`config.mk`:
```
export PLATFORM = ihp-sg13g2
export DESIGN_NAME = sc1_port_uart_tx
export DESIGN_NICKNAME = d
export VERILOG_FILES = /design/src/rtl/sc1_port_pkg.sv /design/src/rtl/sc1_byte_fifo.sv /design/src/rtl/sc1_port_uart_tx.sv
export SDC_FILE = /design/constraint.sdc
export NUM_CORES = 1
export LEC_CHECK = 0
export ABC_AREA = 0
export BUFFER_PORTS_ARGS = -buffer_cell sg13g2_buf_2
export CELL_PAD_IN_SITES_DETAIL_PLACEMENT = 1
export CELL_PAD_IN_SITES_GLOBAL_PLACEMENT = 1
export CORE_ASPECT_RATIO = 0.7
export CORE_MARGIN = 20
export CORE_UTILIZATION = 55
export CTS_CLUSTER_SIZE = 4
export DETAILED_ROUTE_END_ITERATION = 8
export PLACE_DENSITY_LB_ADDON = 0.12
export SLEW_MARGIN = 10
export SYNTH_ARGS = -nofsm -noshare
export SYNTH_HDL_FRONTEND = slang
export SYNTH_SLANG_ARGS = --single-unit
export TNS_END_PERCENT = 10
```
`constraint.sdc`:
```
create_clock -name clk -period 3.4 [get_ports clk]
set_clock_uncertainty 0.1 [all_clocks]
set_input_delay 1.02 -clock clk [delete_from_list [all_inputs] [get_ports clk]]
set_output_delay 1.02 -clock clk [all_outputs]
set_load 0.005 [all_outputs]
```
`src/rtl/sc1_port_pkg.sv`:
```
// Shared definitions for the sc1 CPU port to UART bridge: status bit positions,
// the registered request record, TX state encoding and the status word packer.
package sc1_port_pkg;

    localparam int ACK_BIT   = 31;
    localparam int FULL_BIT  = 30;
    localparam int BUSY_BIT  = 29;
    localparam int COUNT_LSB = 8;
    localparam int DATA_LSB  = 0;
    localparam int REQ_BIT   = 31;

    typedef enum logic [1:0] {
        IDLE  = 2'd0,
        START = 2'd1,
        DATA  = 2'd2,
        STOP  = 2'd3
    } tx_state_e;

    typedef struct packed {
        logic       toggle;
        logic [7:0] data;
    } req_t;

    // The count field is up to 8 bits wide; narrower counts arrive zero-extended.
    function automatic logic [31:0] pack_status(
        input logic       ack,
        input logic       full,
        input logic       busy,
        input logic [7:0] count
    );
        logic [31:0] word;
        word                 = '0;
        word[ACK_BIT]        = ack;
        word[FULL_BIT]       = full;
        word[BUSY_BIT]       = busy;
        word[COUNT_LSB +: 8] = count;
        return word;
    endfunction

endpackage

```
`src/rtl/sc1_byte_fifo.sv`:
```
// Register-array byte FIFO with a combinational head. Full is judged before any
// same-edge pop, so a push into a full FIFO is always refused.
module sc1_byte_fifo #(
    parameter int FIFO_DEPTH_BITS = 4
) (
    input  logic                     clk,
    input  logic                     reset_n,
    input  logic                     push,
    input  logic [7:0]               din,
    input  logic                     pop,
    output logic [7:0]               dout,
    output logic [FIFO_DEPTH_BITS:0] count,
    output logic                     full,
    output logic                     empty
);

    localparam int DEPTH = 1 << FIFO_DEPTH_BITS;
    localparam logic [FIFO_DEPTH_BITS:0] CAPACITY = (FIFO_DEPTH_BITS + 1)'(DEPTH);

    logic [7:0]                 mem_q [DEPTH];
    logic [FIFO_DEPTH_BITS-1:0] wr_ptr_q;
    logic [FIFO_DEPTH_BITS-1:0] rd_ptr_q;
    logic [FIFO_DEPTH_BITS:0]   count_q;
    logic                       push_ok;
    logic                       pop_ok;

    assign full    = (count_q == CAPACITY);
    assign empty   = (count_q == '0);
    assign push_ok = push & ~full;
    assign pop_ok  = pop & ~empty;
    assign dout    = mem_q[rd_ptr_q];
    assign count   = count_q;

    // NOTE: storage has no reset; occupancy is tracked by the pointers and count,
    // so stale entries are never observed and the array maps onto plain flops/RAM.
    always_ff @(posedge clk) begin
        if (push_ok) begin
            mem_q[wr_ptr_q] <= din;
        end
    end

    always_ff @(posedge clk or negedge reset_n) begin
        if (!reset_n) begin
            wr_ptr_q <= '0;
            rd_ptr_q <= '0;
            count_q  <= '0;
        end else begin
            if (push_ok) begin
                wr_ptr_q <= wr_ptr_q + 1'b1;
            end
            if (pop_ok) begin
                rd_ptr_q <= rd_ptr_q + 1'b1;
            end
            case ({push_ok, pop_ok})
                2'b10:   count_q <= count_q + 1'b1;
                2'b01:   count_q <= count_q - 1'b1;
                default: count_q <= count_q;
            endcase
        end
    end

endmodule

```
`src/rtl/sc1_port_uart_tx.sv`:
```
// Bridges sc1_cpu OUT writes (toggle handshake) into a byte FIFO and an 8N1 UART
// transmitter; ack, status and FIFO fill are returned on the CPU IN port.
module sc1_port_uart_tx
    import sc1_port_pkg::*;
#(
    parameter int CLKS_PER_BIT    = 434,
    parameter int FIFO_DEPTH_BITS = 4
) (
    input  logic        clk,
    input  logic        reset_n,
    input  logic [31:0] port_out,
    output logic [31:0] port_in,
    output logic        uart_tx
);

    localparam int BAUD_W = $clog2(CLKS_PER_BIT);
    localparam int CNT_W  = FIFO_DEPTH_BITS + 1;
    localparam logic [BAUD_W-1:0] BAUD_LAST = BAUD_W'(CLKS_PER_BIT - 1);
    localparam logic [CNT_W-1:0]  FIFO_CAP  = CNT_W'(1 << FIFO_DEPTH_BITS);

    req_t              req_d1_q, req_d1_d;
    logic              seen_q, seen_d;
    tx_state_e         state_q, state_d;
    logic [BAUD_W-1:0] baud_q, baud_d;
    logic [2:0]        bit_idx_q, bit_idx_d;
    logic [7:0]        shift_q, shift_d;
    logic              tx_q, tx_d;
    logic [31:0]       port_in_q, port_in_d;

    logic              accept;
    logic              fifo_pop;
    logic [7:0]        fifo_dout;
    logic [CNT_W-1:0]  fifo_count;
    logic [CNT_W-1:0]  count_nx;
    logic              fifo_full;
    logic              fifo_empty;
    logic              baud_done;
    logic [BAUD_W-1:0] baud_run;
    logic              unused_port_bits;

    assign unused_port_bits = ^port_out[REQ_BIT-1:DATA_LSB+8];

    assign req_d1_d.toggle = port_out[REQ_BIT];
    assign req_d1_d.data   = port_out[DATA_LSB +: 8];

    // A request is pending until its toggle value has been pushed; a full FIFO
    // simply holds it off, so nothing is ever dropped.
    assign accept = (req_d1_q.toggle != seen_q) & ~fifo_full;
    assign seen_d = accept ? req_d1_q.toggle : seen_q;

    sc1_byte_fifo #(
        .FIFO_DEPTH_BITS(FIFO_DEPTH_BITS)
    ) u_fifo (
        .clk    (clk),
        .reset_n(reset_n),
        .push   (accept),
        .din    (req_d1_q.data),
        .pop    (fifo_pop),
        .dout   (fifo_dout),
        .count  (fifo_count),
        .full   (fifo_full),
        .empty  (fifo_empty)
    );

    assign baud_done = (baud_q == BAUD_LAST);
    assign baud_run  = baud_done ? '0 : baud_q + 1'b1;

    // NOTE: every output gets a default before the case so no path leaves a
    // variable unassigned, which would otherwise infer a latch.
    always_comb begin
        state_d   = state_q;
        baud_d    = baud_run;
        bit_idx_d = bit_idx_q;
        shift_d   = shift_q;
        fifo_pop  = 1'b0;
        case (state_q)
            IDLE: begin
                baud_d = '0;
                if (!fifo_empty) begin
                    fifo_pop  = 1'b1;
                    shift_d   = fifo_dout;
                    bit_idx_d = '0;
                    state_d   = START;
                end
            end
            START: begin
                if (baud_done) begin
                    state_d = DATA;
                end
            end
            DATA: begin
                if (baud_done) begin
                    shift_d = shift_q >> 1;
                    if (bit_idx_q == 3'd7) begin
                        state_d = STOP;
                    end else begin
                        bit_idx_d = bit_idx_q + 1'b1;
                    end
                end
            end
            STOP: begin
                if (baud_done) begin
                    state_d = IDLE;
                end
            end
            default: begin
                state_d = IDLE;
                baud_d  = '0;
            end
        endcase
    end

    // The line level is decoded from the next state so the pin comes straight off a flop.
    always_comb begin
        case (state_d)
            START:   tx_d = 1'b0;
            DATA:    tx_d = shift_d[0];
            default: tx_d = 1'b1;
        endcase
    end

    always_comb begin
        case ({accept, fifo_pop})
            2'b10:   count_nx = fifo_count + 1'b1;
            2'b01:   count_nx = fifo_count - 1'b1;
            default: count_nx = fifo_count;
        endcase
        port_in_d = pack_status(
            accept ? req_d1_q.toggle : port_in_q[ACK_BIT],
            count_nx == FIFO_CAP,
            (count_nx != '0) | (state_d != IDLE),
            8'(count_nx)
        );
    end

    // NOTE: state flops use non-blocking assignments so every register samples
    // pre-edge values regardless of statement order.
    always_ff @(posedge clk or negedge reset_n) begin
        if (!reset_n) begin
            req_d1_q  <= '0;
            seen_q    <= 1'b0;
            state_q   <= IDLE;
            baud_q    <= '0;
            bit_idx_q <= '0;
            shift_q   <= '0;
            tx_q      <= 1'b1;
            port_in_q <= '0;
        end else begin
            req_d1_q  <= req_d1_d;
            seen_q    <= seen_d;
            state_q   <= state_d;
            baud_q    <= baud_d;
            bit_idx_q <= bit_idx_d;
            shift_q   <= shift_d;
            tx_q      <= tx_d;
            port_in_q <= port_in_d;
        end
    end

    assign port_in = port_in_q;
    assign uart_tx = tx_q;

endmodule

```
### After elaboration in Yosys (flattened, before gate mapping)

Memory sizes are Yosys's and may differ from the RTL's.
Cells that the tools add are included.

| storage, ports and cells | value |
|---|---|
| input port bits | 34 |
| memories | 1 |
| output and inout port bits | 33 |
| word-level logic and storage cells | 73 |
| bits in registers | 53 |
| bits in writable memories | 128 |

| operators by class | value |
|---|---|
| eq/ne operators | 17 |
| reductions and logical operators | 8 |
| $add $sub $neg | 6 |
| muxes and demuxes | 22 |
| bitwise gates (word level) | 6 |

Memories:

| memory | words | bits a word | rd ports | clocked after Yosys merged registers in | wr ports | RTL line | text |
|---|---|---|---|---|---|---|---|
| u_fifo.mem_q | 16 | 8 | 1 | 0 | 1 | sc1_byte_fifo.sv:20 | `logic [7:0] mem_q [DEPTH];` |

Operators by type and width:

| operator | count |
|---|---|
| 5-bit case mux with 2 select lines | 2 |
| 9-bit two-way mux | 2 |
| 8-bit two-way mux | 2 |
| 8-bit case mux with 2 select lines | 1 |
| 2-bit == test (second input constant) | 5 |
| 5-bit == test (second input constant) | 2 |
| 2-bit two-way mux | 5 |
| 9-bit by 1-bit adder with 9-bit output (second input constant) | 1 |
| 9-bit == test (second input constant) | 1 |
| 3-bit two-way mux | 3 |
| 4-bit by 1-bit adder with 4-bit output (second input constant) | 2 |
| 2-bit by 1-bit == test with 1-bit output (second input constant) | 4 |
| 2-bit case mux with 4 select lines | 1 |
| 2-bit != test (second input constant) | 3 |
| 3-bit case mux with 2 select lines | 1 |
| 2-bit nonzero test | 3 |
| 5-bit by 1-bit adder with 5-bit output (second input constant) | 1 |
| 5-bit zero test | 1 |
| 5-bit nonzero test | 1 |
| 5-bit by 1-bit subtractor with 5-bit output (second input constant) | 1 |
| 1-bit two-way mux | 4 |
| 4-bit AND reduction | 1 |
| 3-bit by 1-bit adder with 3-bit output (second input constant) | 1 |
| 1-bit bitwise AND | 3 |
| 7 further kinds | 8 |

### Longest topological paths before layout

| logic depth | value |
|---|---|
| word-level depth | 7 |
| mapped depth | 8 |
| gate-level depth less buffers | 5 |

### Modules after synthesis

A second synthesis with hierarchy kept.

| unflattened totals | value |
|---|---|
| cells, all modules | 676 |
| area total of the unflattened synthesis | 15713.9 µm² |

By module, submodules not included:

| module | instances | sequential area each (µm²) | area an instance (µm²) | cells an instance |
|---|---|---|---|---|
| sc1_byte_fifo | 1 | 6907.4 | 12359.4 | 490 |
| sc1_port_uart_tx | 1 | 1959.6 | 3354.5 | 186 |

### Least setup slack after synthesis

OpenSTA, ideal clock, no wires.

| path | value |
|---|---|
| path type | register -> register |
| start point | register u_fifo.count_q[0] (netlist: u_fifo.count[0]) |
| end point | memory u_fifo.mem_q[3][0] |
| data required time | 3.178 ns |
| library setup time | 0.122 ns |
| path buffers | 3 |
| path slack | 1.998 ns |
| data arrival time | 1.179 ns |
| period minus slack after synthesis | 1.402 ns |
| cell stages (with the launch flop) | 9 |
| cell sequence | dfrbpq_1 -> buf_8 -> nor4_2 -> a21oi_2 -> nand3_1 -> buf_2 -> nand2b_1 -> buf_8 -> mux2_1 |

| on the way | value |
|---|---|
| word-level cells in the longest chain between the ends | 6 |

RTL lines:

| item | RTL line | text |
|---|---|---|
| start: declaration | sc1_byte_fifo.sv:23 | `logic [FIFO_DEPTH_BITS:0] count_q;` |
| start signal: assignment | sc1_byte_fifo.sv:55 | `2'b10: count_q <= count_q + 1'b1;` |
| start signal: assignment | sc1_byte_fifo.sv:56 | `2'b01: count_q <= count_q - 1'b1;` |
| start signal: assignment | sc1_byte_fifo.sv:57 | `default: count_q <= count_q;` |
| 5-bit == test * | sc1_byte_fifo.sv:27 | `assign full = (count_q == CAPACITY);` |
| 1-bit NOT * | sc1_byte_fifo.sv:29, sc1_port_uart_tx.sv:48 |  |
| 1-bit bitwise AND | sc1_port_uart_tx.sv:48 | `assign accept = (req_d1_q.toggle != seen_q) & ~fifo_full;` |
| 1-bit bitwise AND * | sc1_byte_fifo.sv:29 | `assign push_ok = push & ~full;` |
| 1-bit two-way mux * | sc1_byte_fifo.sv:37 | `if (push_ok) begin` |
| 1-bit two-way mux (implied by the code) * | sc1_byte_fifo.sv:38 | `mem_q[wr_ptr_q] <= din;` |
| end: declaration | sc1_byte_fifo.sv:20 |  |

Mark *: on every way between the ends. The rest lies on a longest branch, timed or not.

### Worst setup path in the final report

| path | value |
|---|---|
| start point | register u_fifo.count_q[1] (netlist: u_fifo.count[1]) |
| end point | memory u_fifo.mem_q[7][0] |

The elaborated chain is that of the path after synthesis.

==> impl_metrics.csv <==
group,metric,value,unit
outcome,status,"finished with violations",
outcome,violations,"fanout limit",
power_and_ir_drop,leakage,645,nW
final_layout,final_common_cell,"dfrbpq_1",
critical_path,crit_fanout,8,
die,die_area,42900,sq um
power_and_ir_drop,power_frac_comb,22.0,%
yosys,ys_seq_area_share,58.1,%
critical_path,crit_chain,"nor4_2 -> a21oi_2 -> nand3_1 -> nand2b_2 -> buf_1 -> mux2_1",
cts,clk-insertion-delay-late,0.37,ns
critical_path,path_delay_family,"simple AND/OR/NAND/NOR gates",
critical_path,r2r_end,"u_fifo.mem_q[7][0]$_DFFE_PP_",
yosys,ys_warn_count,1,
die,rows,36,
critical_path,slowest_stage,"nor4_2",
worst_hold_path,hold_class,"flip-flop to flip-flop",
cts,htreeDepth,5,
die,taps,0,
critical_path,start_kind,"flip-flop",
final_layout,num_antenna_cells,0,
critical_path,reg2reg_from,"u_fifo.count[1]$_DFFE_PN0P_",
yosys,synth-seq-cells,181,
placement,dpl_cell_area,16100,sq um
critical_path,rrSetupSlack,1.47,ns
routing,wl,26.1,mm
yosys,syn-cell-area,15300,sq um
sta,fin_crit_sh,56.7,%
cts,path_clk_slew,0.03,ns
power_and_ir_drop,clockPowerShare,24.6,%
cts,cts.repair.resized,0,
power_and_ir_drop,p_seq_share,53.4,%
cts,cts.sinks,181,
sta,worst_pin_slew,0.831,ns
power_and_ir_drop,pwr_density_cell,479,nW/um^2
power_and_ir_drop,total_power,0.00844,W
die,core_area,27000,sq um
cts,holdBufCountCts,0,
critical_path,critPathMaxStageDelay,0.36,ns
routing,ant_nets,0,
yosys,synth_cell_types,34,
sta,final_hold_viol_count,0,
final_layout,final.fill_count,1444,
die,die_width,239,um
sta,finalWorstSetupSlack,1.47,ns
routing,drt-pass1-iter-count,4,
final_layout,drive_above_1_share,9.46,%
routing,avgViaCountPerCell,6.03,
cts,cts_post_setup_buffers_inserted,0,
sta,drv_fanout,1,
die,io_pins,67,
worst_hold_path,hold_start,"u_fifo.mem_q[10][5]$_DFFE_PP_",
cts,tritoncts,"done",
die,initial_core_util,56.4,%
placement,dp_worst_setup_slack,1.32,ns
sta,tns,0,ns
critical_path,cp.depth,6,
routing,drcViolationCount,0,
sta,slew_violations,0,
die,die_h,179,um
final_layout,layout_common_cells,"181 x dfrbpq_1, 146 x mux2_1, 128 x tiehi",
critical_path,path_class,"flip-flop to flip-flop",
critical_path,r2r_cells,6,
final_layout,multi_input_area,5560,sq um
grt,antenna_found_initial,0,
final_layout,seq_area,8870,sq um
critical_path,cp-end-kind,"flip-flop",
sta,rsz0062_at_grt,"false",
yosys,syn_avg_cell_area,24.8,sq um
power_and_ir_drop,switchingPower,0.00175,W
cts,cts_root_buffer,"buf_8",
final_layout,area_growth,15.4,%
sta,slew_headroom,66.9,%
critical_path,crit_required,3.55,ns
placement,port_buffers,19,
critical_path,cp.arrival,2.08,ns
placement,dp_hpwl,18.9,mm
power_and_ir_drop,swShare,20.7,%
routing,drt-initial-drc-count,217,
final_layout,design_area,17600,sq um
grt,grt_overflow,0,
critical_path,crit_buf_inv,1,
cts,numCtsBuffers,49,
sta,whs,0.215,ns
sta,finalSetupViolCount,0,
job,max_cap_viol_count,0,
grt,grt_first_pass_wirelength,39.9,mm
final_layout,finalNetCount,828,
sta,max_freq,0.519,GHz
placement,place_congestion,0.476,
grt,first_global_vias,5408,
routing,vias,4846,
routing,avgRoutedWirePerCell,32.5,um
sta,fin_crit,1.93,ns
power_and_ir_drop,internal-power,0.00669,W
critical_path,crit_end,"u_fifo.mem_q[7][0]$_DFFE_PP_",
power_and_ir_drop,ir_worst_vdd,6.94,mV
grt,grt_start_max_net_pins,17,
cts,clockBufferDepth,3,
grt,grt_util_all_layers,8.24,%
critical_path,startpoint,"u_fifo.count[1]$_DFFE_PN0P_",
yosys,synthCells,614,
==> Yosys cell counts <==
library cell	number	area, sq um
nor4_2	2	43.5
nor4_1	3	32.7
and3_1	1	12.7
tiehi	1	7.26
tielo	1	7.26
or2_2	1	10.9
nand4_1	2	21.8
o21ai_1	6	54.4
nand2b_1	10	90.7
mux4_1	34	1300
a21oi_1	7	63.5
mux2_1	146	2650
nor2_1	21	152
nand2_1	27	196
dfrbpq_1	181	8870
nor2b_1	1	9.07
nor3_1	4	36.3
or2_1	10	90.7
xnor2_1	18	261
and4_1	1	14.5
buf_8	6	142
nand3_1	17	154
buf_4	9	131
inv_1	9	49.0
and2_1	5	45.4
buf_2	10	90.7
a21oi_2	2	29.0
xor2_1	8	116
a22oi_1	9	97.6
nand3b_1	2	25.4
a21o_1	2	25.4
nand2b_2	1	14.5
buf_1	56	406
or4_1	1	14.5
==> cell type report <==
type | count | share of cell area (%)
timing repair buffer | 60 | 2.69
sequential | 181 | 50.3
clock inverter | 11 | 0.340
clock buffer | 49 | 8.54
tie | 152 | 6.26
inverter | 9 | 0.278
multi-input combinational | 341 | 31.6
==> kinds of logic after synthesis <==
| logic type | share of synthesized area (%) |
|---|---|
| XOR/XNOR | 2.47 |
| flip-flops | 58.1 |
| AO/OA/AOI/OAI | 1.77 |
| multiplexers | 25.9 |
| other | 0.0951 |
| buffers and inverters | 5.36 |
| AND/OR/NAND/NOR | 6.33 |
==> through the flow <==
| step | utilization [%] | instances |
|---|---|---|
| floorplan | - | 764 |
| global placement | 59.4 | 743 |
| detailed placement | 59.4 | 743 |
| CTS | 65.1 | 803 |
| global route | 65.1 | 803 |
| finish | 65.1 | 803 |
==> state kept, by name (all words and copies together), names as in the netlist <==
name,count
bit_idx_q,3
u_fifo.count,5
req_d1_q,9
port_in,8
uart_tx,1
u_fifo.wr_ptr_q,4
shift_q,8
u_fifo.rd_ptr_q,4
u_fifo.mem_q,128
baud_q,9
state_q,2
==> power by group through the flow <==
stage	clock, W	sequential, W	combinational, W
2_1_floorplan	0	0.00434	0.00162
3_3_place_gp	0	0.00449	0.00180
3_5_place_dp	0	0.00454	0.00185
4_1_cts	0.00209	0.00452	0.00188
5_1_grt	0.00218	0.00459	0.00201
6_report	0.00207	0.00451	0.00186
==> worst register-to-register path, stage delays in order, from the launching register on <==
cell	delay, ns
dfrbpq_1	0.25
nor4_2	0.36
a21oi_2	0.24
nand3_1	0.19
nand2b_2	0.20
buf_1	0.26
mux2_1	0.22
==> per-layer routing <==
metal   wire, um  vias to the layer above  track usage (%)
Metal5         0                        -                0
Metal4       246                        0                0
Metal3     11700                       45             13.1
Metal2     14200                     2263             20.8
Metal1         -                     2538                -
==> worst min path at each step <==
stage / endpoint / slack [ns] / cells after the start
final: u_fifo.mem_q[10][5]$_DFFE_PP_ / 0.22 / 1
after CTS: u_fifo.mem_q[12][0]$_DFFE_PP_ / 0.22 / 1
after detailed placement: u_fifo.wr_ptr_q[2]$_DFFE_PN0P_ / 0.21 / 1
after global routing: u_fifo.mem_q[12][0]$_DFFE_PP_ / 0.23 / 1
after global placement: shift_q[7]$_DFFE_PN0P_ / 0.19 / 2
after floorplan: shift_q[7]$_DFFE_PN0P_ / 0.18 / 2
Note: power is estimated with default switching activity, not from simulation.
